**src/rtl/result_drain.sv**
```systemverilog
// Result drain: walks the systolic array accumulators and streams them out as bytes over valid/ready.
// Optional build macro DRAIN_SAT_EN: send one signed-saturated byte per result instead of two.
module result_drain #(
  parameter int ARRAY_SIZE = 4,
  parameter int ACC_WIDTH  = 16
) (
  input  logic                 clk,
  input  logic                 rst_n,
  input  logic                 dump_start,
  input  logic                 store_req,
  input  logic [1:0]           store_row,
  input  logic [1:0]           store_col,
  output logic [1:0]           array_output_row,
  output logic [1:0]           array_output_column,
  input  logic [ACC_WIDTH-1:0] array_result,
  output logic [7:0]           out_data,
  output logic                 out_valid,
  input  logic                 out_ready,
  output logic                 busy,
  output logic                 done
);

  typedef enum logic [1:0] {IDLE, SELECT, SEND_LO, SEND_HI} state_t;

  localparam logic [1:0] LAST_IDX = 2'(ARRAY_SIZE - 1);

  state_t               state_reg, state_next;
  logic [1:0]           row_reg, row_next;
  logic [1:0]           col_reg, col_next;
  logic                 dump_mode_reg, dump_mode_next;
  logic [ACC_WIDTH-1:0] hold_reg, hold_next;
  logic                 done_reg, done_next;
  logic [7:0]           lo_byte;
  logic                 elem_done;
  logic                 last_elem;

`ifdef DRAIN_SAT_EN
  // In range exactly when every bit from 7 upward equals the sign bit.
  always_comb begin
    lo_byte = hold_reg[7:0];
    if (!(hold_reg[ACC_WIDTH-1:7] == '0 || hold_reg[ACC_WIDTH-1:7] == '1))
      lo_byte = hold_reg[ACC_WIDTH-1] ? 8'h80 : 8'h7F;
  end
`else
  assign lo_byte = hold_reg[7:0];
`endif

  assign last_elem = !dump_mode_reg || (row_reg == LAST_IDX && col_reg == LAST_IDX);

  always_ff @(posedge clk) begin
    if (!rst_n) begin
      state_reg     <= IDLE;
      row_reg       <= '0;
      col_reg       <= '0;
      dump_mode_reg <= 1'b0;
      hold_reg      <= '0;
      done_reg      <= 1'b0;
    end else begin
      state_reg     <= state_next;
      row_reg       <= row_next;
      col_reg       <= col_next;
      dump_mode_reg <= dump_mode_next;
      hold_reg      <= hold_next;
      done_reg      <= done_next;
    end
  end

  always_comb begin
    state_next     = state_reg;
    row_next       = row_reg;
    col_next       = col_reg;
    dump_mode_next = dump_mode_reg;
    hold_next      = hold_reg;
    done_next      = 1'b0;
    elem_done      = 1'b0;
    out_valid      = 1'b0;
    out_data       = 8'h00;

    case (state_reg)
      IDLE: begin
        if (dump_start) begin
          row_next       = '0;
          col_next       = '0;
          dump_mode_next = 1'b1;
          state_next     = SELECT;
        end else if (store_req) begin
          row_next       = store_row;
          col_next       = store_col;
          dump_mode_next = 1'b0;
          state_next     = SELECT;
        end
      end
      SELECT: begin
        hold_next  = array_result;
        state_next = SEND_LO;
      end
      SEND_LO: begin
        out_valid = 1'b1;
        out_data  = lo_byte;
        if (out_ready) begin
`ifdef DRAIN_SAT_EN
          elem_done = 1'b1;
`else
          state_next = SEND_HI;
`endif
        end
      end
      SEND_HI: begin
        out_valid = 1'b1;
        out_data  = hold_reg[15:8];
        if (out_ready)
          elem_done = 1'b1;
      end
      default: state_next = IDLE;
    endcase

    // Element fully accepted: finish the request or step row-major to the next PE.
    if (elem_done) begin
      if (last_elem) begin
        done_next  = 1'b1;
        state_next = IDLE;
      end else begin
        state_next = SELECT;
        if (col_reg == LAST_IDX) begin
          col_next = '0;
          row_next = row_reg + 2'd1;
        end else begin
          col_next = col_reg + 2'd1;
        end
      end
    end
  end

  assign array_output_row    = row_reg;
  assign array_output_column = col_reg;
  assign busy                = (state_reg != IDLE);
  assign done                = done_reg;

endmodule

```
**config.mk**
```make
export PLATFORM = asap7
export DESIGN_NAME = result_drain
export DESIGN_NICKNAME = d
export VERILOG_FILES = /design/src/rtl/result_drain.sv
export SDC_FILE = /design/constraint.sdc
export NUM_CORES = 1
export LEC_CHECK = 0
export ABC_AREA = 1
export ABC_CLOCK_PERIOD_IN_PS = 180
export CAP_MARGIN = 15
export CORE_UTILIZATION = 29
export CORNER = BC
export DETAILED_ROUTE_END_ITERATION = 16
export DONT_BUFFER_PORTS = 1
export SLEW_MARGIN = 20
export SYNTH_ARGS = -nofsm -noshare
export SYNTH_HDL_FRONTEND = slang
export SYNTH_SLANG_ARGS = --single-unit
```
**constraint.sdc**
```tcl
# times in ps, capacitances in fF
create_clock -name clk -period 180 [get_ports clk]
set_clock_uncertainty 15 [all_clocks]
set_input_delay 36 -clock clk [delete_from_list [all_inputs] [get_ports clk]]
set_output_delay 36 -clock clk [all_outputs]
set_load 0.5 [all_outputs]
```
==> results.md, run 1 <==
* Reg2reg path depth at 7
* Drt via density at around 5.4
* Fin crit period at 188 ps
* Final setup fails at 9
* Via count at 1,270
* Reg-to-Reg Start: state_reg[0]
* 1st-iter DRT viols at 22
* Final hold vios at 0
* Die Ht at 9.99 um
* Sequential fraction of the synthesis area at 37.8%
* Pwr Total at between 0.4 and 0.5 mW
* Fin crit share at 105%
* Routed M2 length at 133 um
* Nets at between 200 and 250
* Worst endpoint required time at between 100 and 150 ps
* Multi-input logic area at ~9.6 um^2
* First-pass GRT wire length at 546 um
* Critical Path AT at 137 ps
* Final ANT Viol Nets at 0
* Post-synthesis simple-gate area fraction at 23.0%
* Largest net degree at the start of global routing at 33
* CP Max Fanout at 8
* Drt wl/cell at roughly 1.4 um
* Congestion Overflow GR at 0
* # IOs at 40
* Router iterations before antenna repair at 3
* Core area at roughly 62 um^2
* Adder-cell area share of the yosys netlist at 0%
* Setup TNS at -63.8 ps
* Worst-Skew Late Latency at between 30 and 40 ps
* Starting density of the core at 29.8%
* Peak supply drop at 0.00317 V
* Hold Crit Start: array_result[9]
* Maximum clock insertion buffer count at 2
* DP Wirelength at 247 um
* Peak Freq at ~5300 MHz
* Critical path type: reg2out
* Die X at 9.99 um
* Max reg flops at 16
* Area Growth Syn to Fin at 23.0%
* Slew margin rel. at 78.6%
* Sequential Area at 7.01 um^2
* RSZ-0062 raised after global routing: true
* Yosys reg bits at 24
* Mapped Nets at 173
* Max-slew violation count at 0
* Gate Count Post-Synth at 148
* Post-synthesis xor/xnor area fraction at 0%
* Hold EP: hold_reg[9]
* Max-cap violations at 0
* Hold path depth at 2
* Util after Layout at 36.7%
* Hold WC Path Type: in2reg
* Pleak at 13.3 nW
* PwrDens at roughly 21,000 nW/um^2
* Full die area at 99.9 um^2
* Depth of the CTS H-tree at 1
* CTS tree: built
* Largest family of logic cells by synthesized area: compound AO/OA/AOI/OAI gates
* Port bufs at 0
* Status: finished with violations
* R2R setup slack at 2 ps
* Failing checks: setup timing
* Wire length on M4 at 37 um
* Drt drc at 0
* Synth warn at 1
* Number of fill cells in the layout at 294
* Gp weighted congestion at 0.514
* Drt total wl at approximately 340 um
* Worst flop-to-flop path endpoint: hold_reg[7]
* Vias in the first global route at 1,283
* Syn avg cell area at 0.125 um^2
* Hold WS at 3.00 ps
* Share of post-route cells with drive strength above 1 at 41.3%
* FP Rows at 29
* TritonCTS buffer count at 3
* Clk sinks at 24
* CTS root buffer: BUFx2
* Tot GR Track Use at 4.28%
* Post-synthesis compound-gate area fraction at around 28%
* Critical path endpoint category: primary output
* Crit path launch type: flop
* Final WS setup at -8.10 ps
* Area of the mapped netlist at approximately 19 um^2
* Clock slew at reported path FFs at slightly below 30 ps
* # diodes at 0
* M3 Wirelength at approximately 150 um
* Yosys cell types at 22
* Worst slew pin tran at 68.4 ps
[cell usage in the layout, fill, tap and decap left out]
cell      Yosys  routed
AND2x2        4       4
BUFx4f        1       1
AO22x1        8       8
NAND2x2       4       5
OA211x2      16      16
NAND2x1      20      19
OAI21x1      14      14
AO21x1        1       1
INVx2         2       1
INVx3         1       2
AND4x1        1       1
OR4x1         1       1
NOR2x1        7       6
DFFHQNx1     24      23
BUFx2         3      27
NOR2x2        4       5
INVx1        27      27
DFFHQNx2      0       1
INVx4         1       1
BUFx12f       0       1
AOI21x1       3       3
BUFx3         0       8
AND3x1        2       2
OA21x2        2       2
[cells in the mapped netlist (all sizes together)]
master / count / area, um^2
INV: 31 / 1.46
DFFHQN: 24 / 7.00
NAND2: 24 / 2.33
OA211: 16 / 1.87
OAI21: 14 / 1.63
NOR2: 11 / 1.20
AO22: 8 / 1.05
BUF: 6 / 0.627
AND2: 4 / 0.350
AOI21: 3 / 0.350
AND3: 2 / 0.175
OA21: 2 / 0.204
AND4: 1 / 0.102
AO21: 1 / 0.0875
OR4: 1 / 0.102
[worst max path at each step]
stage | start | end | cells past startpoint
2_1_floorplan | state_reg[0] | array_output_column[0] | 5
3_3_place_gp | state_reg[0] | out_data[7] | 3
3_5_place_dp | state_reg[0] | out_data[7] | 3
4_1_cts | state_reg[0] | out_data[7] | 3
5_1_grt | state_reg[0] | out_data[4] | 3
6_report | state_reg[0] | out_data[1] | 3
[kinds of logic (layout without fill, tap and decap cells)]
logic type	Yosys count	count (layout)
compound gates	44	44
buf+inv	37	68
simple gates	43	43
flops	24	24
[what timing repair did]
item / CTS / global route
setup endpoints to repair: 8 / 9
hold buffers: 24 / 0
endpoints found under the hold margin: 24 / 0
setup buffers: 3 / 2
resized for setup: 3 / 4
pin swaps: 9 / 2
[metrics by stage]
| step | setup slack (ps) | instances | cell area (um^2) |
|---|---|---|---|
| 2_1_floorplan | 7.36 | 148 | 18.5 |
| 3_3_place_gp | 8.84 | 206 | 20.2 |
| 3_5_place_dp | 7.43 | 206 | 20.2 |
| 4_1_cts | -9.07 | 235 | 22.4 |
| 5_1_grt | -13.7 | 237 | 22.8 |
| 6_report | -8.10 | 237 | 22.8 |
[area by class of cell]
cell class / instances / share of cell area, %
clock buffers: 3 / 0.960
inverters: 31 / 6.46
multi-input cells: 87 / 42.0
flip-flops and latches: 24 / 30.8
well taps: 58 / 7.42
repair buffers: 34 / 12.4
[where the power goes]
| group | switching, mW | leakage (nW) | internal [mW] |
|---|---|---|---|
| combinational | 0.0753 | 9.22 | 0.0738 |
| clock | 0.0591 | 0.130 | 0.0230 |
| sequential | 0.0170 | 3.93 | 0.235 |
| total | 0.151 | 13.3 | 0.332 |
[worst max-delay path, cell delays in order (launching register included)]
cell,delay [ps]
DFFHQNx2,55
INVx3,11
NOR2x2,12
AO22x1,22
[per-layer routing]
metal / global-route usage, % / share of wire (%) / vias to the layer above
M6: 0 / 0 / 0
M4: 2.42 / 11 / 18
M1: - / - / 543
M3: 8.08 / 45 / 55
M5: 1.80 / 4.7 / 0
M7: 0 / 0 / -
M2: 8.64 / 39 / 654
(Power assumes the default switching activity.)
==> inputs of run 2 (changes only) <==
CORE_UTILIZATION = 40   (was 29)
REMOVE_ABC_BUFFERS = 1   (was default)
==> run 2 against run 1 <==
  * The run still ends with setup timing unresolved
  * Sequential power is essentially flat
  * Clock-buffer cell count is the same
  * Cell count shrank 2.5%
  * Core utilization grew 15 points
  * Maximum frequency shrank 0.86%
  * Non-clock buffer count grew 2
  * First-iteration DRC count shrank 41%
  * Critical path depth is the same
  * Critical path type unchanged
  * Highest routed layer unchanged
==> results.md, run 2 (same netlist as run 1, synthesis figures left out) <==
* Clk sinks at 24
* Full die area at 77.5 um^2
* Vias in the first global route at 1,374
* Hold WS at 1.03 ps
* CTS root buffer: BUFx2
* Number of fill cells in the layout at around 220
* Worst-Skew Late Latency at 36 ps
* PwrDens at approximately 22,000 nW/um^2
* Congestion Overflow GR at 0
* Final hold vios at 0
* Pleak at about 13 nW
* Starting density of the core at 42.4%
* Reg-to-Reg Start: state_reg[0]
* Drt drc at 0
* Critical path endpoint category: primary output
* Area Growth Syn to Fin at 22.7%
* Drt total wl at roughly 340 um
* CP endpoint: busy
* Slew margin rel. at 80.1%
* Commonest non-fill, non-tap cell in the layout: BUFx2
* Pwr Total at between 0.4 and 0.5 mW
* Final Cell Area at 22.7 um^2
* Post-Place Worst Slack at around 13 ps
* Hold WC Path Type: in2reg
* Clock slew at reported path FFs at 32 ps
* Critical path origin: state_reg[1]
* Peak supply drop at around 0.0044 V
* Maximum clock insertion buffer count at 2
* Share of post-route cells with drive strength above 1 at 43.2%
* Router iterations before antenna repair at 2
* Reg2reg path depth at 7
* Wire length on M4 at 24 um
* Max-cap violations at 0
* Status: finished with violations
* # diodes at 0
* Crit path launch type: flop
* Drt via density at between 5 and 6
* # IOs at 40
* M3 Wirelength at approximately 160 um
* CP Max Fanout at 7
* Max-slew violation count at 0
* TritonCTS buffer count at 3
* R2R setup slack at around 4.3 ps
* Final setup fails at 9
* Worst flop-to-flop path endpoint: array_output_column[0]
* Largest net degree at the start of global routing at 25
* Most frequent cells in the layout: 29 x BUFx2, 27 x INVx1, 24 x DFFHQNx1
* CTS tree: built
* Die Ht at 8.81 um
* Routed M2 length at 127 um
* Worst endpoint required time at 129 ps
* Final ANT Viol Nets at 0
* Critical path type: reg2out
* RSZ-0062 raised after global routing: true
* Fin crit period at 190 ps
* Final WS setup at -9.74 ps
* Tot GR Track Use at 5.83%
* Port bufs at 0
* Core area at 43.7 um^2
* Critical Path AT at between 100 and 150 ps
* Nets at 209
* Hold path depth at 2
* FP Rows at 24
* Peak Freq at 5270 MHz
* Depth of the CTS H-tree at 1
* Max reg flops at 16
* Die X at 8.81 um
* Gp weighted congestion at 0.504
* Failing checks: setup timing
* Fin crit share at 105%
* DP Wirelength at around 250 um
* Drt wl/cell at 1.49 um
* Via count at 1,328
* Worst slew pin tran at 63.6 ps
* First-pass GRT wire length at 576 um
* 1st-iter DRT viols at 13
* Dpl cell area at 19.8 um^2
## run 2: timing repair
| item | CTS | global route |
|---|---|---|
| setup endpoints to repair | 9 | 11 |
| cloned | 1 | 0 |
| setup buffers | 5 | 1 |
| pin swaps | 5 | 6 |
| hold endpoints to repair | 24 | 3 |
| gates resized for setup | 4 | 3 |
| hold buffers | 23 | 3 |
## run 2: final cells by class
type                    instances  area, um^2  area share (%)
flip-flops and latches         24        7.00            30.8
clock buffers                   3       0.219           0.962
repair buffers                 36        2.89            12.7
well taps                      48        1.40            6.16
inverters                      31        1.46            6.41
multi-input cells              88        9.70            42.7
clock inverters                 1      0.0729           0.321
## run 2: worst min-delay path by stage
stage	start	end	slack (ps)
6_report	array_result[11]	hold_reg[11]	1
5_1_grt	array_result[13]	hold_reg[13]	0.05
4_1_cts	array_result[5]	hold_reg[5]	0.8
3_5_place_dp	rst_n	array_output_row[0]	23
3_3_place_gp	rst_n	array_output_row[0]	23
2_1_floorplan	rst_n	array_output_column[0]	20
## run 2: through the flow
stage               setup TNS [ps]  std cells  utilization [%]
floorplan                    -19.8        142                -
global placement                 0        195             45.3
detailed placement               0        195             45.3
CTS                          -82.3        227             51.2
global route                  -131        231             52.0
finish                       -80.6        231             52.0
## run 2: routing by layer
metal / track usage [%] / part of all wire [%] / vias up
M7: 0 / 0 / -
M3: 11.2 / 47 / 57
M1: - / - / 551
M5: 3.54 / 9.0 / 0
M2: 11.6 / 37 / 690
M4: 2.20 / 7.0 / 30
M6: 0 / 0 / 0
## run 2: worst max-delay path: stages, from the launching register on
cell	delay [ps]
DFFHQNx1	45
BUFx6f	19
BUFx3	19
NAND2x2	17
## run 2: power by group
group	switching [mW]	internal, mW	total (mW)
sequential	0.0165	0.235	0.251
combinational	0.0775	0.0717	0.149
clock	0.0645	0.0262	0.0907
